### src/rtl/t5_exec.sv
// ---------------------------------------------------------------------------
// t5_exec -- execute stage of the tra5 RV32I pipeline
//
// Sits directly behind the decode stage. Takes the registered decode operands,
// the opcode fields and the instruction PC. It produces the ALU result,
// the load/store address and store data, the branch decision, and the
// jump/branch target and link value. Every result is registered for the
// memory stage.
//
// Configuration macro: T5_MUL_EN
//   defined   : OP instructions with funct7 = 0000001 and funct3 0xx run an
//               iterative radix-2 multiplier. xstall holds upstream while it
//               runs. funct3 1xx (div/rem) is flagged as unsupported.
//   undefined : there is no multiplier and xstall is tied low. Every M-extension
//               op is flagged as unsupported, with 1-cycle latency.
//
// Ports
//   sclk    in   clock; all state changes on the rising edge
//   srst    in   synchronous reset, active-high
//   sena    in   pipeline enable; the stage advances on sena & !xstall
//   dop1    in   operand 1 (rs1, or PC for AUIPC/LUI/JAL/BRANCH)
//   dop2    in   operand 2 (rs2 for OP, otherwise the immediate)
//   dcp1    in   rs1 value for the branch compare
//   dcp2    in   rs2 value for the branch compare and the store data
//   dopc    in   opcode bits [6:2]
//   dfn3    in   funct3 bits [14:12]
//   dfn7    in   funct7 bits [31:25]
//   xpc     in   PC of this instruction; bits [1:0] carry the hart id
//   xres    out  ALU result or link value
//   xadr    out  load/store effective address
//   xsdt    out  store data
//   xtgt    out  branch/jump target; bits [1:0] come from xpc
//   xbra    out  control transfer taken
//   xopc    out  opcode, passed down the pipe
//   xfn3    out  funct3, passed down the pipe
//   xwbe    out  result is written back to rd
//   xill    out  unsupported instruction
//   xstall  out  stage busy, combinational; upstream must hold its outputs
// ---------------------------------------------------------------------------
module t5_exec #(
    parameter int XLEN = 32
) (
    input  logic            sclk,
    input  logic            srst,
    input  logic            sena,
    input  logic [XLEN-1:0] dop1,
    input  logic [XLEN-1:0] dop2,
    input  logic [XLEN-1:0] dcp1,
    input  logic [XLEN-1:0] dcp2,
    input  logic [6:2]      dopc,
    input  logic [14:12]    dfn3,
    input  logic [31:25]    dfn7,
    input  logic [XLEN-1:0] xpc,
    output logic [XLEN-1:0] xres,
    output logic [XLEN-1:0] xadr,
    output logic [XLEN-1:0] xsdt,
    output logic [XLEN-1:0] xtgt,
    output logic            xbra,
    output logic [6:2]      xopc,
    output logic [14:12]    xfn3,
    output logic            xwbe,
    output logic            xill,
    output logic            xstall
);

    localparam logic [4:0] OPC_LOAD   = 5'b00000;
    localparam logic [4:0] OPC_OPIMM  = 5'b00100;
    localparam logic [4:0] OPC_AUIPC  = 5'b00101;
    localparam logic [4:0] OPC_STORE  = 5'b01000;
    localparam logic [4:0] OPC_OP     = 5'b01100;
    localparam logic [4:0] OPC_LUI    = 5'b01101;
    localparam logic [4:0] OPC_BRANCH = 5'b11000;
    localparam logic [4:0] OPC_JALR   = 5'b11001;
    localparam logic [4:0] OPC_JAL    = 5'b11011;
    localparam logic [4:0] OPC_RESET  = 5'h0D;

    logic [XLEN-1:0] sum;
    logic [XLEN-1:0] link;
    logic [XLEN-1:0] tgt;
    logic [XLEN-1:0] alu;
    logic            sub;
    logic            take;
    logic            mext;
    logic            adv;

    logic [XLEN-1:0] n_res;
    logic            n_wbe;
    logic            n_bra;
    logic            n_ill;

    // One adder serves address generation, AUIPC and all targets.
    assign sum  = dop1 + dop2;

    // The link value steps only the word address, so the hart id in [1:0] is kept.
    assign link = {xpc[XLEN-1:2] + {(XLEN-2){1'b0}} + 1'b1, xpc[1:0]};

    // For JALR, clearing bit 0 and then forcing [1:0] from xpc gives the same
    // value as JAL/BRANCH. One target expression therefore covers all three.
    assign tgt  = {sum[XLEN-1:2], xpc[1:0]};

    assign sub  = (dopc == OPC_OP) & dfn7[30];
    assign mext = (dopc == OPC_OP) & (dfn7 == 7'b0000001);

    always_comb begin
        alu = '0;
        case (dfn3)
            3'b000: alu = sub ? (dop1 - dop2) : (dop1 + dop2);
            3'b001: alu = dop1 << dop2[4:0];
            3'b010: alu = {{(XLEN-1){1'b0}}, ($signed(dop1) < $signed(dop2))};
            3'b011: alu = {{(XLEN-1){1'b0}}, (dop1 < dop2)};
            3'b100: alu = dop1 ^ dop2;
            3'b101: begin
                if (dfn7[30]) begin
                    alu = $signed(dop1) >>> dop2[4:0];
                end else begin
                    alu = dop1 >> dop2[4:0];
                end
            end
            3'b110: alu = dop1 | dop2;
            3'b111: alu = dop1 & dop2;
            default: alu = '0;
        endcase
    end

    always_comb begin
        take = 1'b0;
        case (dfn3)
            3'b000:  take = (dcp1 == dcp2);
            3'b001:  take = (dcp1 != dcp2);
            3'b100:  take = ($signed(dcp1) <  $signed(dcp2));
            3'b101:  take = ($signed(dcp1) >= $signed(dcp2));
            3'b110:  take = (dcp1 <  dcp2);
            3'b111:  take = (dcp1 >= dcp2);
            default: take = 1'b0;
        endcase
    end

`ifdef T5_MUL_EN
    localparam logic [1:0] MUL_IDLE = 2'd0;
    localparam logic [1:0] MUL_BUSY = 2'd1;
    localparam logic [1:0] MUL_DONE = 2'd2;

    logic [1:0]  mstate;
    logic [4:0]  mcnt;
    logic [63:0] mprod;
    logic [31:0] mcand;
    logic        mneg;

    logic        mulop;
    logic        asgn;
    logic        bsgn;
    logic        aneg;
    logic        bneg;
    logic [31:0] amag;
    logic [31:0] bmag;
    logic [32:0] mstep;
    logic [63:0] mfix;
    logic [31:0] mul_res;

    assign mulop = mext & ~dfn3[14];

    // MULH treats both operands as signed and MULHSU only rs1. MUL and MULHU
    // are unsigned; for MUL the low word is the same either way.
    assign asgn = (dfn3[13:12] == 2'b01) | (dfn3[13:12] == 2'b10);
    assign bsgn = (dfn3[13:12] == 2'b01);
    assign aneg = asgn & dop1[31];
    assign bneg = bsgn & dop2[31];
    assign amag = aneg ? (32'd0 - dop1) : dop1;
    assign bmag = bneg ? (32'd0 - dop2) : dop2;

    // Shift-right multiply. The multiplier sits in the low half of mprod. Each
    // step conditionally adds the multiplicand into the high half, then shifts
    // the whole product right by one.
    assign mstep   = {1'b0, mprod[63:32]} + (mprod[0] ? {1'b0, mcand} : 33'd0);
    assign mfix    = mneg ? (64'd0 - mprod) : mprod;
    assign mul_res = (dfn3[13:12] == 2'b00) ? mfix[31:0] : mfix[63:32];

    // Reset drops the stall immediately so the pipe can restart cleanly.
    assign xstall = mulop & (mstate != MUL_DONE) & ~srst;

    always_ff @(posedge sclk) begin
        if (srst) begin
            mstate <= MUL_IDLE;
            mcnt   <= 5'd0;
            mprod  <= 64'd0;
            mcand  <= 32'd0;
            mneg   <= 1'b0;
        end else begin
            case (mstate)
                MUL_IDLE: begin
                    if (mulop & sena) begin
                        mprod  <= {32'd0, bmag};
                        mcand  <= amag;
                        mneg   <= aneg ^ bneg;
                        mcnt   <= 5'd0;
                        mstate <= MUL_BUSY;
                    end
                end
                MUL_BUSY: begin
                    mprod <= {mstep, mprod[31:1]};
                    mcnt  <= mcnt + 5'd1;
                    if (mcnt == 5'd31) begin
                        mstate <= MUL_DONE;
                    end
                end
                MUL_DONE: begin
                    // The output registers take the result on this same enabled edge.
                    if (sena) begin
                        mstate <= MUL_IDLE;
                    end
                end
                default: mstate <= MUL_IDLE;
            endcase
        end
    end
`else
    assign xstall = 1'b0;
`endif

    always_comb begin
        n_res = '0;
        n_wbe = 1'b0;
        n_bra = 1'b0;
        n_ill = 1'b0;
        case (dopc)
            OPC_OPIMM: begin
                n_res = alu;
                n_wbe = 1'b1;
            end
            OPC_OP: begin
                if (mext) begin
`ifdef T5_MUL_EN
                    if (dfn3[14]) begin
                        n_ill = 1'b1;
                    end else begin
                        n_res = mul_res;
                        n_wbe = 1'b1;
                    end
`else
                    n_ill = 1'b1;
`endif
                end else begin
                    n_res = alu;
                    n_wbe = 1'b1;
                end
            end
            OPC_LUI: begin
                n_res = dop2;
                n_wbe = 1'b1;
            end
            OPC_AUIPC: begin
                n_res = sum;
                n_wbe = 1'b1;
            end
            OPC_JAL, OPC_JALR: begin
                n_res = link;
                n_bra = 1'b1;
                n_wbe = 1'b1;
            end
            OPC_BRANCH: begin
                n_bra = take;
            end
            OPC_LOAD: begin
                n_wbe = 1'b1;
            end
            default: begin
                n_res = '0;
            end
        endcase
    end

    assign adv = sena & ~xstall;

    // Address, store data and target are registered for every opcode.
    // The memory stage uses them only where the opcode gives them meaning.
    always_ff @(posedge sclk) begin
        if (srst) begin
            xres <= '0;
            xadr <= '0;
            xsdt <= '0;
            xtgt <= '0;
            xbra <= 1'b0;
            xopc <= OPC_RESET;
            xfn3 <= 3'b000;
            xwbe <= 1'b0;
            xill <= 1'b0;
        end else if (adv) begin
            xres <= n_res;
            xadr <= sum;
            xsdt <= dcp2;
            xtgt <= tgt;
            xbra <= n_bra;
            xopc <= dopc;
            xfn3 <= dfn3;
            xwbe <= n_wbe;
            xill <= n_ill;
        end
    end

endmodule

### config.mk
export PLATFORM = ihp-sg13g2
export DESIGN_NAME = t5_exec
export DESIGN_NICKNAME = d
export VERILOG_FILES = /design/src/rtl/t5_exec.sv
export SDC_FILE = /design/constraint.sdc
export NUM_CORES = 1
export LEC_CHECK = 0
export CAP_MARGIN = 20
export CORE_ASPECT_RATIO = 1.25
export CORE_UTILIZATION = 45
export CTS_CLUSTER_SIZE = 8
export DETAILED_ROUTE_END_ITERATION = 16
export DONT_BUFFER_PORTS = 1
export PLACE_DENSITY = 0.69
export SYNTH_ARGS = -nofsm -noshare
export SYNTH_HDL_FRONTEND = slang
export SYNTH_SLANG_ARGS = --single-unit
### constraint.sdc
create_clock -name sclk -period 3.65 [get_ports sclk]
set_clock_uncertainty 0.15 [all_clocks]
set_input_delay 0.1825 -clock sclk [delete_from_list [all_inputs] [get_ports sclk]]
set_output_delay 0.1825 -clock sclk [all_outputs]
set_load 0.005 [all_outputs]
### ihp-sg13g2_excerpts/config.mk
# From ihp-sg13g2/config.mk (excerpt)
# A value set with ?= is a default, which the design's own settings replace.
export DONT_USE_CELLS += \
sg13g2_lgcp_1 \
sg13g2_sighold \
sg13g2_slgcp_1 \
sg13g2_dfrbp_2
export CORE_MARGIN ?= 17.5
export PLACE_DENSITY ?= 0.65
export MIN_ROUTING_LAYER    ?= Metal2
export MAX_ROUTING_LAYER    ?= Metal5
### ihp-sg13g2_excerpts/tech.lef
# From ihp-sg13g2/lef/sg13g2_tech.lef (excerpt)
LAYER Metal1
  TYPE ROUTING ;
  DIRECTION HORIZONTAL ;
  PITCH 0.42 ;
  WIDTH 0.16 ;
END Metal1
LAYER Metal2
  TYPE ROUTING ;
  DIRECTION VERTICAL ;
  PITCH 0.48 ;
  WIDTH 0.20 ;
END Metal2
LAYER Metal3
  TYPE ROUTING ;
  DIRECTION HORIZONTAL ;
  PITCH 0.42 ;
  WIDTH 0.20 ;
END Metal3
LAYER Metal4
  TYPE ROUTING ;
  DIRECTION VERTICAL ;
  PITCH 0.48 ;
  WIDTH 0.20 ;
END Metal4
LAYER Metal5
  TYPE ROUTING ;
  DIRECTION HORIZONTAL ;
  PITCH 0.42 ;
  WIDTH 0.20 ;
END Metal5
# From ihp-sg13g2/lef/sg13g2_stdcell.lef (excerpt)
SITE CoreSite
  CLASS CORE ;
  SIZE 0.48 BY 3.78 ;
END CoreSite
### ihp-sg13g2_excerpts/setRC.tcl
# From ihp-sg13g2/setRC.tcl (excerpt)
# kohm/um and pF/um, for estimates until the routed wires are extracted.
set_layer_rc -layer Metal2 -resistance 2.53519E-03 -capacitance 1.69121E-04
set_layer_rc -layer Metal3 -resistance 1.54329E-03 -capacitance 1.82832E-04
set_layer_rc -layer Metal4 -resistance 6.31424E-04 -capacitance 1.66454E-04
set_layer_rc -layer Metal5 -resistance 6.84051E-04 -capacitance 8.57431E-05
set_wire_rc -signal -resistance 2.07259E-03 -capacitance 1.73072E-04
set_wire_rc -clock -resistance 2.48603E-03 -capacitance 1.44812E-04
### ihp-sg13g2_excerpts/cells.lib
/* Parts of the Liberty data used for synthesis and timing (excerpt, values as in the source). It
   holds, for a selection of cell families, the type with the most total area after synthesis of the
   first run. It also covers part of the worst setup path after synthesis of the first run. Delay
   tables are given for some arcs of that path, cut to the rows and columns near its slews and
   loads. Where several tables fit an arc's edges, the slowest sets its delay; tables that set no
   delay on this path are left out. Everything else is left out. */
/* ihp-sg13g2/lib/sg13g2_stdcell_typ_1p20V_25C.lib */
library (sg13g2_stdcell_typ_1p20V_25C) {
  delay_model : table_lookup;
  capacitive_load_unit (1,pf);
  leakage_power_unit : "1pW";
  time_unit : "1ns";
  voltage_unit : "1V";
  nom_temperature : 25;
  nom_voltage : 1.2;
  operating_conditions (sg13g2_stdcell_typ_1p20V_25C) {
    process : 1;
    temperature : 25;
    voltage : 1.2;
  }
  lu_table_template (TIMING_DELAY_7x7ds1) {
    variable_1 : input_net_transition;
    variable_2 : total_output_net_capacitance;
  }
  cell (sg13g2_a21oi_1) {
    area : 9.072;
    cell_leakage_power : 114.477;
    pin (Y) {
      direction : "output";
      function : "!((A1*A2)+B1)";
    }
    pin (A1) {
      direction : "input";
      capacitance : 0.00301392;
      rise_capacitance : 0.00298592;
      fall_capacitance : 0.00304192;
    }
    pin (A2) {
      direction : "input";
      capacitance : 0.00304949;
      rise_capacitance : 0.00309582;
      fall_capacitance : 0.00300316;
    }
    pin (B1) {
      direction : "input";
      capacitance : 0.00287829;
      rise_capacitance : 0.0029488;
      fall_capacitance : 0.00280779;
    }
  }
  cell (sg13g2_a221oi_1) {
    area : 14.5152;
    pin (Y) {
      direction : "output";
      function : "!((A1*A2)+(B1*B2)+C1)";
      timing () {
        related_pin : "B2";
        timing_sense : negative_unate;
        timing_type : combinational;
        when : "(A1 * !A2 * B1 * !C1)";
        cell_rise (TIMING_DELAY_7x7ds1) {
          index_1 ("0.0186, 0.0966");
          index_2 ("0.001, 0.0234");
          values ( \
            "0.107336, 0.3069", \
            "0.136267, 0.33759" \
          );
        }
      }
    }
    pin (A1) {
      direction : "input";
      capacitance : 0.00296655;
      rise_capacitance : 0.00294125;
      fall_capacitance : 0.00299185;
    }
    pin (A2) {
      direction : "input";
      capacitance : 0.00300247;
      rise_capacitance : 0.00305076;
      fall_capacitance : 0.00295419;
    }
    pin (B1) {
      direction : "input";
      capacitance : 0.00292453;
      rise_capacitance : 0.00291621;
      fall_capacitance : 0.00293285;
    }
    pin (B2) {
      direction : "input";
      capacitance : 0.00302059;
      rise_capacitance : 0.00308525;
      fall_capacitance : 0.00295594;
    }
    pin (C1) {
      direction : "input";
      capacitance : 0.0028559;
      rise_capacitance : 0.00293337;
      fall_capacitance : 0.00277843;
    }
  }
  cell (sg13g2_dfrbpq_1) {
    area : 48.9888;
    cell_leakage_power : 510.516;
    pin (Q) {
      direction : "output";
      function : "IQ";
    }
    pin (CLK) {
      direction : "input";
      capacitance : 0.00276968;
      rise_capacitance : 0.00296935;
      fall_capacitance : 0.00253673;
    }
    pin (D) {
      direction : "input";
      capacitance : 0.00141962;
      rise_capacitance : 0.00140953;
      fall_capacitance : 0.00142972;
    }
    pin (RESET_B) {
      direction : "input";
      capacitance : 0.00508666;
      rise_capacitance : 0.00509659;
      fall_capacitance : 0.00507838;
    }
    ff (IQ,IQN) {
      clear : "RESET_B'";
      clocked_on : "CLK";
      next_state : "D";
    }
  }
  cell (sg13g2_mux4_1) {
    area : 38.1024;
    cell_leakage_power : 464.975;
    pin (X) {
      direction : "output";
      function : "(A0*(!S0*!S1))+(A1*(S0*!S1))+(A2*(!S0*S1))+(A3*(S0*S1))";
    }
    pin (A0) {
      direction : "input";
      capacitance : 0.0027824;
      rise_capacitance : 0.00282588;
      fall_capacitance : 0.00273892;
    }
    pin (A1) {
      direction : "input";
      capacitance : 0.00275974;
      rise_capacitance : 0.00280055;
      fall_capacitance : 0.00271894;
    }
    pin (A2) {
      direction : "input";
      capacitance : 0.00278105;
      rise_capacitance : 0.0028228;
      fall_capacitance : 0.0027393;
    }
    pin (A3) {
      direction : "input";
      capacitance : 0.00284281;
      rise_capacitance : 0.00288339;
      fall_capacitance : 0.00280222;
    }
    pin (S0) {
      direction : "input";
      capacitance : 0.00824878;
      rise_capacitance : 0.00983066;
      fall_capacitance : 0.0066669;
    }
    pin (S1) {
      direction : "input";
      capacitance : 0.00501805;
      rise_capacitance : 0.0050733;
      fall_capacitance : 0.0049628;
    }
  }
  cell (sg13g2_nand3_1) {
    area : 9.072;
    pin (Y) {
      direction : "output";
      function : "!(A*B*C)";
      timing () {
        related_pin : "B";
        timing_sense : negative_unate;
        timing_type : combinational;
        cell_fall (TIMING_DELAY_7x7ds1) {
          index_1 ("0.0966, 0.174");
          index_2 ("0.001, 0.0234");
          values ( \
            "0.0793009, 0.223065", \
            "0.0964369, 0.254611" \
          );
        }
      }
    }
    pin (A) {
      direction : "input";
      capacitance : 0.00287977;
      rise_capacitance : 0.00291574;
      fall_capacitance : 0.0028438;
    }
    pin (B) {
      direction : "input";
      capacitance : 0.00300949;
      rise_capacitance : 0.00311491;
      fall_capacitance : 0.00290407;
    }
    pin (C) {
      direction : "input";
      capacitance : 0.00297917;
      rise_capacitance : 0.00310025;
      fall_capacitance : 0.00285809;
    }
  }
  cell (sg13g2_o21ai_1) {
    area : 9.072;
    cell_leakage_power : 126.64;
    pin (Y) {
      direction : "output";
      function : "!((A1+A2)*B1)";
      timing () {
        related_pin : "B1";
        timing_sense : negative_unate;
        timing_type : combinational;
        when : "(!A1 * A2)";
        cell_rise (TIMING_DELAY_7x7ds1) {
          index_1 ("0.0186, 0.0966");
          index_2 ("0.001, 0.0234");
          values ( \
            "0.0262113, 0.103863", \
            "0.049992, 0.147256" \
          );
        }
      }
    }
    pin (A1) {
      direction : "input";
      capacitance : 0.00337155;
      rise_capacitance : 0.00346418;
      fall_capacitance : 0.00327892;
    }
    pin (A2) {
      direction : "input";
      capacitance : 0.0033406;
      rise_capacitance : 0.00352754;
      fall_capacitance : 0.00315366;
    }
    pin (B1) {
      direction : "input";
      capacitance : 0.00320963;
      rise_capacitance : 0.00329962;
      fall_capacitance : 0.00311964;
    }
  }
  cell (sg13g2_or3_1) {
    area : 12.7008;
    pin (X) {
      direction : "output";
      function : "(A+B+C)";
      timing () {
        related_pin : "B";
        timing_sense : positive_unate;
        timing_type : combinational;
        cell_rise (TIMING_DELAY_7x7ds1) {
          index_1 ("0.174, 0.3294, 0.6408");
          index_2 ("0.001, 0.0234");
          values ( \
            "0.126526, 0.195142", \
            "0.163857, 0.234807", \
            "0.215214, 0.293916" \
          );
        }
      }
    }
    pin (A) {
      direction : "input";
      capacitance : 0.00259423;
      rise_capacitance : 0.00260481;
      fall_capacitance : 0.00258366;
    }
    pin (B) {
      direction : "input";
      capacitance : 0.00252763;
      rise_capacitance : 0.00256438;
      fall_capacitance : 0.00249088;
    }
    pin (C) {
      direction : "input";
      capacitance : 0.00240308;
      rise_capacitance : 0.00249939;
      fall_capacitance : 0.00230678;
    }
  }
}
# After elaboration in Yosys (flattened, before gate mapping)
# Cells that the tools add are included.
# totals
regBits	139
input_bits	178
output_inout_bits	140
wordCells	58
# classes
addsub	3
magnitude_cmp	6
n_eq_ne	17
n_shift	3
mux	11
bitwise_logic	5
reduce_logical	4
# op_table
cell	count
$pmux W32 S8	1
$pmux W32 S5	1
$lt A32 B32 Y1	4
$mux W32	3
$ge A32 B32 Y1	2
$add A32 B32 Y32	1
$and A32 B32 Y32	1
$eq A32 B32 Y1	1
$ne A32 B32 Y1	1
$or A32 B32 Y32	1
$shl A32 B5 Y32	1
$shr A32 B5 Y32	1
$sshr A32 B5 Y32	1
$sub A32 B32 Y32	1
$xor A32 B32 Y32	1
$add A30 B1 Y30 const B	1
$eq A5 B5 Y1 const B	3
$eq A3 B3 Y1 const B	4
$eq A5 B3 Y1 const B	2
$eq A5 B4 Y1 const B	2
$eq A7 B1 Y1 const B	1
$eq A3 B2 Y1 const B	2
$pmux W1 S6	1
$reduce_or A6 Y1	1
7 further kinds	11

# Depth between registers and ports, before layout
# Gate-level depths: netlist of the first run.
# logic_depth
depth_word	6
depth_mapped	19

# Worst setup path after synthesis of the first run
# OpenSTA, ideal clock, no wires.
# synth_timing
path_kind	in2reg
startpoint	input dop1[10]
endpoint	register xres[29]
t_arrival_ns	1.884
required_ns	3.378
setup_slack_ns	1.494
cell_stages	17
n_path_buf	6
cell_sequence	buf_8 buf_8 a21o_1 a221oi_1 nor3_1 a221oi_1 buf_2 nand3b_1 buf_4 o21ai_1 nand3_1 buf_4 a221oi_1 or3_1 buf_2 nand4_1 nand3_1
# synth_via
elab_chain_cells	5
elab_cells_between_ends	10
classes_between	add/sub (2); shift (3); mux (5)
# synth_rtl
item	line	source
from (decl)	46	input logic [XLEN-1:0] dop1,
$add A32 B32 Y32 (tied with other cells)	92, 107	
$mux W32 (on tied branches)	107, 113	
$pmux W32 S8	106	case (dfn3)
$mux W32	231	if (mext) begin
$pmux W32 S5 *	225	case (dopc)
to (signal assigned)	288	xres <= n_res;
to (decl)	54	output logic [XLEN-1:0] xres,
# Every way passes the cells marked *; elsewhere a longest branch is shown, timed or not.
# A chain may end at the register's enable or synchronous reset.

# Worst setup path after layout of the first run
# layout_timing
startpoint	input dopc[3] in the netlist's numbering
endpoint	register xres[6]
# layout_via
elab_chain_cells	6
elab_cells_between_ends	13
classes_between	eq/ne (6); mux (4); bitwise (2); reduce/logical (1)
# layout_rtl
item	line	source
from (decl)	50	input logic [6:2] dopc,
$eq A5 B4 Y1	101, 102, 225	
$and A1 B1 Y1	101	assign sub = (dopc == OPC_OP) & dfn7[30];
$mux W32	107	3'b000: alu = sub ? (dop1 - dop2) : (dop1 + dop2);
$pmux W32 S8	106	
$mux W32	231	
$pmux W32 S5 *	225	
# Marked as above.

# Cells and area after synthesis of the first run, for the excerpt's cell types
# synth_cell_usage
lib_cell	count	total_area_um2
dfrbpq_1	109	5339.8
o21ai_1	267	2422.2
mux4_1	49	1867.0
a21oi_1	205	1859.8
a221oi_1	92	1335.4
nand3_1	77	698.5
or3_1	7	88.9
other types (30)	1484	14090.7
all cells	2290	27702.3

# Worst setup path after synthesis of the first run, arc by arc
# OpenSTA, ideal clock, no wires.
# synth_launch
path_kind	in2reg
input_arrival_ns	0.1825
# synth_path_arcs
lib_cell	pins	edges	in_slew_ns	fanout	load_pF	cell_delay_ns
buf_8	A->X	fall->fall	0.0000	3	0.0129	0.0583
buf_8	A->X	fall->fall	0.0198	10	0.0277	0.0730
a21o_1	A1->X	fall->fall	0.0260	1	0.0030	0.1004
a221oi_1	B2->Y	fall->rise	0.0276	1	0.0030	0.1282
nor3_1	A->Y	rise->fall	0.1072	3	0.0089	0.0860
a221oi_1	A1->Y	fall->rise	0.0585	1	0.0027	0.1362
buf_2	A->X	rise->rise	0.1043	4	0.0124	0.1137
nand3b_1	C->Y	rise->fall	0.0403	1	0.0036	0.0828
buf_4	A->X	fall->fall	0.0588	6	0.0179	0.0936
o21ai_1	B1->Y	fall->rise	0.0300	3	0.0093	0.0596
nand3_1	B->Y	rise->fall	0.1276	1	0.0036	0.1032
buf_4	A->X	fall->fall	0.0714	7	0.0256	0.1050
a221oi_1	A1->Y	fall->rise	0.0358	3	0.0113	0.2053
or3_1	B->X	rise->rise	0.2086	1	0.0027	0.1400
buf_2	A->X	rise->rise	0.0292	3	0.0091	0.0736
nand4_1	B->Y	rise->fall	0.0311	1	0.0029	0.0906
nand3_1	B->Y	fall->rise	0.0783	1	0.0014	0.0520
# synth_capture
t_arrival_ns	1.8840
required_ns	3.3783
setup_slack_ns	1.4943

==> flow_metrics.tcl, run 1 <==
set metrics [dict create \
    start_kind "input port" \
    cts_made_buffers 17 \
    rows 73 \
    p_comb_share_pct 28.1 \
    core_sq_um 61100 \
    drive_gt1_share_pct 0.991 \
    max_freq_ghz 0.332 \
    final_common_cell "o21ai_1" \
    final_cell_mix "267 x o21ai_1, 231 x nand2_1, 205 x a21oi_1, 197 x nor2_1, 145 x dlygate4sd3_1" \
    pwr-share-seq_pct 45.8 \
    track_usage_pct 14.2 \
    die_width_microns 257 \
    rsz0062_at_grt "no" \
    internal_power_uw 2860 \
    tap_cells 0 \
    wl_per_cell_microns 39.0 \
    cts_setup_buffers 0 \
    dieArea_sq_um 80300 \
    hold_path.startpoint "dop2[18]" \
    p_total_uw 3870 \
    final_cells 2321 \
    switching_share_pct 26.1 \
    finalWirelength_microns 90600 \
    outcome "finished, violations left" \
    synth_seq_area_share_pct 19.3 \
    synthToLayoutAreaGrowth_pct 6.34 \
    ant_nets 0 \
    port_buffers 0 \
    arrival_ns 3.03 \
    clk_latency_ns 0.29 \
    routed_via_density 7.72 \
    vdd_drop_max_v 0.00398 \
    reg2reg_from "xadr[27]$_SDFFE_PP0P_" \
    cts_root_buffer "buf_8" \
    initial_core_util_pct 45.4 \
    dp_cells 2140 \
    post-route-min-period_ns 3.01 \
    crit_path_max_fanout 8 \
    slew_violations 0 \
    post-place-ws_ns 0.777 \
    setup_viol 0 \
    hp-class "input port to register" \
    grt_overflow 0 \
    n_antenna_cell 0 \
    p_per_area_nw_per_um2 131 \
    synthesis.area_sq_um 27700 \
    violations "fanout limit" \
    dp.final_hpwl_microns 69200 \
    cts_tree "built" \
    hold_buffers 145 \
    postCtsResizedCells 0 \
    ios 318 \
    pwr-share-clk_pct 26.1 \
    htree_levels 4 \
    grt_pass1_wl_microns 129000 \
    vias 17900 \
    max_stage_delay_ns 0.44 \
    avgSynthCellArea_sq_um 12.1 \
    gp_congestion 0.603 \
    drc 0 \
    syn_inst 2290 \
    drt_iter0_drc 1841 \
    setup_slack_ns 0.641 \
    finalHoldViolCount 0 \
    relSlewSlack_pct 79.0 \
    cp-startpoint "dopc[3]" \
    nets 2498 \
    crit_chain "dlygate4sd3_1 > nor2_1 > nand2_1 > nor2_1 > nor2b_1 > nand2_1 > o21ai_1 > buf_1 > buf_1 > a221oi_1 > dlygate4sd3_1 > a21oi_1" \
    switchingPower_uw 1010 \
    grt_pass1_vias 16200 \
    period_share_pct 82.4 \
    num-fill-cells 3707 \
    ctsLongestPathBuffers 2 \
    utilization_pct 48.2 \
    yosys_warnings 1 \
    clkTransAtPathRegs_ns 0.03 \
    synth-seq-cells 109 \
    antenna_found_initial 0 \
    grt_start_max_net_pins 85 \
    yosys.cell_types.count 37 \
    worstSetupPathType "input port to register" \
    cts_sinks 109 \
    maxCapViolCount 0 \
    drv_fanout 1 \
    critical_path.slowest_cell "dlygate4sd3_1" \
    tns_ns 0 \
    end_kind "register" \
    tightest_slew_ns 0.526 \
    die_h_microns 312 \
    drt-pass1-iter-count 6 \
    crit_required_ns 3.67 \
    leakage_uw 2.12 \
]
## cells in the mapped netlist, drive strengths merged
cell type	number	area share, %
buf	332	10
o21ai	267	8.7
nand2	231	6.1
a21oi	206	6.8
nor2	198	5.2
dfrbpq	109	19
a221oi	92	4.8
mux2	82	5.4
inv	77	1.5
nand3	77	2.5
nand2b	76	2.5
nor2b	72	2.4
xnor2	69	3.6
nor3	59	2.0
mux4	49	6.7
a22oi	47	1.8
xor2	47	2.5
and2	46	1.5
a21o	34	1.6
nand4	29	1.1
or2	24	0.79
and3	16	0.73
nor4	14	0.59
nand3b	11	0.50
or4	9	0.47
and4	8	0.42
or3	7	0.32
tiehi	1	0.026
tielo	1	0.026
## final timing paths
kind	endpoint	slack [ns]	cells after the start
min	xres[18]$_SDFFE_PP0P_	0.006	4
max	xres[6]$_SDFFE_PP0P_	0.64	12
min reg2reg	xfn3[13]$_SDFFE_PP0P_	0.17	2
max reg2reg	xadr[27]$_SDFFE_PP0P_	2.52	4
## worst max-delay path: cells and delay by family
family | cells | cell delay, ns
AO/OA/AOI/OAI | 3 | 0.60
AND/OR/NAND/NOR | 5 | 0.93
buffers and inverters | 4 | 1.32
## layout make-up
type | instances | area [sq um] | share of cell area [%]
Multi-Input combinational cell | 1770 | 19100 | 64.9
Sequential cell | 109 | 5340 | 18.1
Clock buffer | 17 | 749 | 2.54
Clock inverter | 3 | 16.3 | 0.0554
Tie cell | 110 | 798 | 2.71
Timing Repair Buffer | 235 | 3020 | 10.3
Inverter | 77 | 419 | 1.42
## stage by stage
stage | cell area, sq um | hold WS [ns]
final | 29500 | 0.00595
after floorplan | 28500 | 0.137
after detailed placement | 26200 | 0.151
after global routing | 29500 | 0.0164
after CTS | 29300 | 0.00151
after global placement | 26200 | 0.138
## flip-flops by register name, indices dropped and copies added, names as in the netlist
register / cells
xwbe: 1
xopc: 5
xadr: 32
xbra: 1
xres: 32
xill: 1
xsdt: 32
xtgt: 2
xfn3: 3
## power groups by stage
stage	sequential (uW)	clock, uW	combinational, uW
2_1_floorplan	1750	0	886
3_3_place_gp	1790	0	916
3_5_place_dp	1790	0	927
4_1_cts	1780	1020	1050
5_1_grt	1780	1060	1170
6_report	1770	1010	1090
## cell families after synthesis
group | after synthesis | synth area share [%]
buf+inv | 409 | 11.7
simple gates | 877 | 27.1
compound gates | 646 | 23.7
flops | 109 | 19.3
other cells | 2 | 0.0524
xor+xnor | 116 | 6.08
mux | 131 | 12.1
## routing by layer
metal / vias to the layer above / share of wire, % / global-route usage (%) / wire length, microns
Metal4: 70 / 13 / 2.09 / 11300
Metal2: 8450 / 44 / 34.4 / 39400
Metal5: - / 0.49 / 0 / 447
Metal1: 8011 / - / - / -
Metal3: 1397 / 43 / 21.5 / 39400
Power figures use the tool's default switching activity.
==> run 2, diff against run 1 <==
- PLACE_DENSITY: 0.69 -> 0.71
- clock period: 3.65 -> 2.61 ns (I/O delays scaled with it)
==> run 2 against run 1 <==
The flow finishes with violations (hold timing, fanout limit). Global-route usage up 0.13 points. Critical path depth up 1. Worst setup slack worse by 0.52 ns. Hold slack worse by 0.031 ns. Non-clock buffer count up 45. Final area up 1.7%. Register-to-register slack worse by 1.0 ns. Power up 41%. Flip-flop and latch count unchanged. Routed wire length up 1.5%. Critical path type unchanged. Largest power group unchanged.
==> flow_metrics.tcl, run 2 (synthesized netlist as in run 1, its figures left out) <==
set metrics [dict create \
    outcome "finished, violations left" \
    violations "hold timing, fanout limit" \
    worstSetupPathType "input port to register" \
    grt_start_max_net_pins 85 \
    final_cell_mix "267 x o21ai_1, 231 x nand2_1, 205 x a21oi_1, 196 x nor2_1, 162 x dlygate4sd3_1" \
    cts_made_buffers 17 \
    ios 318 \
    leakage_uw 2.09 \
    clk_latency_ns 0.30 \
    period_share_pct 95.4 \
    post-place-ws_ns -0.0158 \
    ctsLongestPathBuffers 2 \
    grt_pass1_vias 16200 \
    dieArea_sq_um 80300 \
    crit_required_ns 2.64 \
    p_per_area_nw_per_um2 182 \
    port_buffers 0 \
    end_kind "register" \
    track_usage_pct 14.3 \
    crit_path_max_fanout 8 \
    arrival_ns 2.52 \
    clkTransAtPathRegs_ns 0.03 \
    start_kind "input port" \
    slew_violations 0 \
    cpMostUsedCell "nor2_1" \
    p_total_uw 5450 \
    core_sq_um 61100 \
    critical_path.slowest_cell "dlygate4sd3_1" \
    routed_via_density 7.72 \
    finalWirelength_microns 91900 \
    metal3WireLength_microns 40100 \
    synthToLayoutAreaGrowth_pct 8.19 \
    setup_slack_ns 0.119 \
    final_common_cell "o21ai_1" \
    gp_congestion 0.598 \
    tightest_slew_ns 0.525 \
    cts_root_buffer "buf_8" \
    cts_tree "built" \
    post-route-min-period_ns 2.49 \
    max_stage_delay_ns 0.42 \
    drt-metal2-wl_microns 40200 \
    vias 18300 \
    crit_chain "dlygate4sd3_1 > nor2_1 > nand2_1 > nor2_1 > nand3_1 > buf_1 > nor2_1 > buf_1 > a221oi_1 > o21ai_1 > nor3_1 > dlygate4sd3_1 > a21oi_1" \
    maxCapViolCount 0 \
    relSlewSlack_pct 79.1 \
    drive_gt1_share_pct 1.27 \
    cts_sinks 109 \
    grt_overflow 0 \
    rsz0062_at_grt "no" \
    vdd_drop_max_v 0.0143 \
    dp.final_hpwl_microns 68700 \
    initial_core_util_pct 45.4 \
    hp-class "input port to register" \
    n_antenna_cell 0 \
    htree_levels 4 \
    ant_nets 0 \
    drt-pass1-iter-count 5 \
    cp_num_buf_inv 4 \
    wl_metal4_microns 11300 \
    rows 73 \
    drt_iter0_drc 1910 \
    drc 0 \
    die_h_microns 312 \
    die_width_microns 257 \
    tap_cells 0 \
    wl_per_cell_microns 38.8 \
    grt_pass1_wl_microns 130000 \
    antenna_found_initial 0 \
    finalHoldViolCount 2 \
    drv_fanout 1 \
    setup_viol 0 \
    holdWs_ns -0.0246 \
    top_regs "xadr x32, xres x32, xsdt x32" \
    path_delay_family "buffers and inverters" \
    max_freq_ghz 0.401 \
    nets 2543 \
]
## run 2: cell types whose count changed in the layout (fill, tap and decap cells not counted), sizes merged
cell,previous run,this run
buf,107,135
dlygate4sd3,145,162
## run 2: power breakdown
part / switching [uW] / internal, uW
registers: 89.1 / 2390
clock network: 495 / 922
logic: 841 / 713
total: 1420 / 4030
## run 2: final timing paths
path	from	to	slack, ns	cells after the start
max	dopc[3]	xres[31]$_SDFFE_PP0P_	0.12	13
min reg2reg	xfn3[13]$_SDFFE_PP0P_	xfn3[13]$_SDFFE_PP0P_	0.18	2
min	dfn3[12]	xbra$_SDFFE_PP0P_	-0.02	4
max reg2reg	xres[16]$_SDFFE_PP0P_	xres[16]$_SDFFE_PP0P_	1.49	3
## run 2: layout make-up
class | instances | area, sq um
tie | 110 | 798
clock inverter | 3 | 16.3
sequential | 109 | 5340
inverter | 77 | 419
clock buffer | 17 | 749
fill | 3690 | 31100
multi-input combinational | 1770 | 19100
timing repair buffer | 280 | 3520
## run 2: repair_timing
action | in CTS | in global routing
endpoints found under the hold margin | 108 | 0
gates resized for setup | 0 | 2
hold buffers | 162 | 0
setup buffers | 0 | 7
endpoints found under the setup margin | 0 | 5
## run 2: routing by layer
metal | up-vias | global-route usage, % | part of all wire [%]
Metal1 | 8115 | - | -
Metal2 | 8607 | 35.2 | 44
Metal3 | 1479 | 21.6 | 44
Metal5 | - | 0 | 0.37
Metal4 | 55 | 1.78 | 12
## run 2: worst min-delay path, cell delays in order
cell and delay (ns):
nor2_1 0.04, o21ai_1 0.04, and4_1 0.13, nor2_1 0.04
## run 2: stage by stage
step	instances	utilization, %	TNS, ns	cell area, sq um	hold WS [ns]
2_1_floorplan	2398	-	0	28500	0.0904
3_3_place_gp	2157	43.1	0	26300	0.0927
3_5_place_dp	2157	43.1	-0.0158	26300	0.0987
4_1_cts	2339	48.7	0	29800	0.00113
5_1_grt	2366	49.1	0	30000	0.0212
6_report	2366	49.1	0	30000	-0.0246
==> run 3, diff against run 2 <==
- ABC_AREA: default -> 1
==> run 3 against run 2 <==
The run ends with hold timing, fanout limit, setup timing unresolved. Register-to-register slack improved by 0.04 ns. Sequential share of layout area rose by 0.87 points. Non-clock buffer count grew 140. Combinational power fell by 14%. Critical path type unchanged. Global-route usage fell by 0.22 points. Clock-buffer cell count stayed put. Routed wire length fell by 9.9%. Sequential power about the same. Utilization is 4.2 points higher. Critical endpoint is now xres[30]$_SDFFE_PP0P_. First-iteration DRC count fell by 5.1%. Critical path depth grew 24. Flip-flop and latch count unchanged.
==> flow_metrics.tcl, run 3 <==
set metrics [dict create \
    cts_made_buffers 17 \
    drt_iter0_drc 1812 \
    finalHoldViolCount 1 \
    max_freq_ghz 0.379 \
    grt_pass1_vias 16100 \
    port_buffers 0 \
    tns_ns -0.0684 \
    setup_slack_ns -0.0302 \
    ctsLongestPathBuffers 2 \
    seq_area_sq_um 5340 \
    switching_share_pct 26.6 \
    tightest_slew_ns 0.376 \
    relSlewSlack_pct 85.0 \
    cp_num_buf_inv 5 \
    crit_path_max_fanout 3 \
    antenna_found_initial 0 \
    synth-seq-cells 109 \
    p_comb_share_pct 25.5 \
    dpl_cell_area_sq_um 25300 \
    synth_commonest_cells "424 x nand2_1, 363 x a21oi_1, 274 x inv_1" \
    syn_inst 2401 \
    nets 2908 \
    grt_start_max_net_pins 119 \
    p_per_area_nw_per_um2 183 \
    synthesis.area_sq_um 24600 \
    grt_overflow 0 \
    pwr-share-seq_pct 47.5 \
    setup_viol 4 \
    post-place-ws_ns -0.224 \
    synth_flop_cell "dfrbpq_1" \
    switchingPower_uw 1390 \
    clk_latency_ns 0.31 \
    routed_via_density 6.64 \
    track_usage_pct 14.1 \
    rsz0062_at_grt "yes" \
    yosys.cell_types.count 38 \
    critical_path.slowest_cell "a221oi_1" \
    avgSynthCellArea_sq_um 10.3 \
    cp-startpoint "xpc[3]" \
    synth_area_leaders "dfrbpq_1 22%, a21oi_1 13%, nand2_1 12%, o21ai_1 10%, nor2_1 7.9%" \
    num-fill-cells 3302 \
    arrival_ns 2.67 \
    synth.top_cell.area_share_pct 21.7 \
    end_kind "register" \
    synthToLayoutAreaGrowth_pct 16.0 \
    pwr-share-clk_pct 27.0 \
    dp.final_hpwl_microns 65600 \
    period_share_pct 101 \
    vdd_drop_max_v 0.00735 \
    clkTransAtPathRegs_ns 0.03 \
    gp_congestion 0.576 \
    synth_seq_area_share_pct 21.7 \
    path_delay_family "simple AND/OR/NAND/NOR gates" \
    die_h_microns 297 \
    cts_sinks 109 \
    hold_path.startpoint "sena" \
    cts_root_buffer "buf_8" \
    reg2reg_from "xsdt[19]$_SDFFE_PP0P_" \
    outcome "finished, violations left" \
    cts_tree "built" \
    crit_required_ns 2.64 \
    n_antenna_cell 0 \
    yosys_warnings 1 \
    vias 18100 \
    slew_violations 0 \
    worstSetupPathType "input port to register" \
    rows 68 \
    final_cells 2731 \
    die_width_microns 244 \
    dieArea_sq_um 72500 \
    multiInputGateArea_sq_um 16000 \
    final_cell_mix "394 x nand2_1, 361 x a21oi_1, 303 x buf_1, 275 x inv_1, 273 x o21ai_1" \
    holdWs_ns -0.0184 \
    htree_levels 4 \
    drive_gt1_share_pct 3.77 \
    grt_pass1_wl_microns 117000 \
    post-route-min-period_ns 2.64 \
    synth_most_common_cell "nand2_1" \
    wl_per_cell_microns 30.3 \
    tap_cells 0 \
    final_common_cell "nand2_1" \
    hp-class "input port to register" \
    synth_top_area_cell "dfrbpq_1" \
    internal_power_uw 3830 \
    dp_cells 2528 \
    finalInstanceArea_sq_um 28600 \
    core_sq_um 53700 \
    maxCapViolCount 0 \
    max_stage_delay_ns 0.14 \
    ios 318 \
    initial_core_util_pct 45.9 \
    start_kind "input port" \
    cpMostUsedCell "nor2_2" \
    ant_nets 0 \
    utilization_pct 53.2 \
    drt-pass1-iter-count 4 \
    finalWirelength_microns 82800 \
    drv_fanout 1 \
    leakage_uw 1.68 \
    drc 0 \
    violations "hold timing, fanout limit, setup timing" \
    top_regs "xadr x32, xres x32, xsdt x32" \
]
run 3: cell count changes after synthesis, sizes merged, moves of 35 or more:
cell	delta
inv	+209
nand2	+206
a21oi	+159
buf	-114
nor2	+83
a221oi	-62
mux2	-56
mux4	-49
xor2	-45
and2	-35
run 3: power by group through the flow:
stage / Clock (uW) / Combinational [uW] / Sequential (uW)
finish: 1410 / 1330 / 2480
detailed placement: 0 / 1100 / 2500
floorplan: 0 / 898 / 2450
global route: 1480 / 1450 / 2490
CTS: 1420 / 1250 / 2480
global placement: 0 / 1080 / 2500
run 3: worst paths after layout:
| check | cells past startpoint | endpoint | slack [ns] |
|---|---|---|---|
| hold / removal | 3 | xres[0]$_SDFFE_PP0P_ | -0.02 |
| hold reg to reg | 2 | xtgt[1]$_SDFFE_PP0P_ | 0.18 |
| setup / recovery | 37 | xres[30]$_SDFFE_PP0P_ | -0.03 |
| setup reg to reg | 3 | xsdt[19]$_SDFFE_PP0P_ | 1.53 |
run 3: worst reg2reg max path, stage delays in order (launching register included):
cell and delay, ns:
dfrbpq_1 0.21, o21ai_1 0.10, a21oi_1 0.11, dlygate4sd3_1 0.40
run 3: area by class of cell:
class	count	area share, %
tie	110	2.79
multi-input combinational	1786	56.0
clock buffer	17	2.62
timing repair buffer	420	14.3
sequential	109	18.7
inverter	286	5.59
clock inverter	3	0.0571
run 3: kinds of logic (layout without fill, tap and decap cells):
logic type	Yosys count	count (layout)	share of synthesized area, %
XOR/XNOR	40	40	2.36
multiplexers	26	26	1.91
buffers and inverters	504	726	13.9
flip-flops	109	109	21.7
AO/OA/AOI/OAI	717	717	27.6
other	2	110	0.0589
AND/OR/NAND/NOR	1003	1003	32.6
run 3: per-stage QoR:
| step | total power (uW) | hold WS (ns) |
|---|---|---|
| finish | 5220 | -0.0184 |
| global route | 5420 | 0.00447 |
| CTS | 5150 | 0.00357 |
| detailed placement | 3600 | 0.0442 |
| global placement | 3580 | 0.0438 |
| floorplan | 3340 | 0.0847 |
run 3: repair_timing:
item	CTS	global route
endpoints found under the setup margin	0	17
hold buffers	109	5
setup buffers	0	44
hold endpoints to repair	108	3
resized for setup	0	39
run 3: routing by layer:
| layer | track usage, % | wire length, microns | vias up |
|---|---|---|---|
| Metal3 | 21.7 | 36000 | 1308 |
| Metal4 | 2.52 | 10900 | 30 |
| Metal1 | - | - | 8469 |
| Metal2 | 33.1 | 35500 | 8315 |
| Metal5 | 0.0873 | 331 | - |
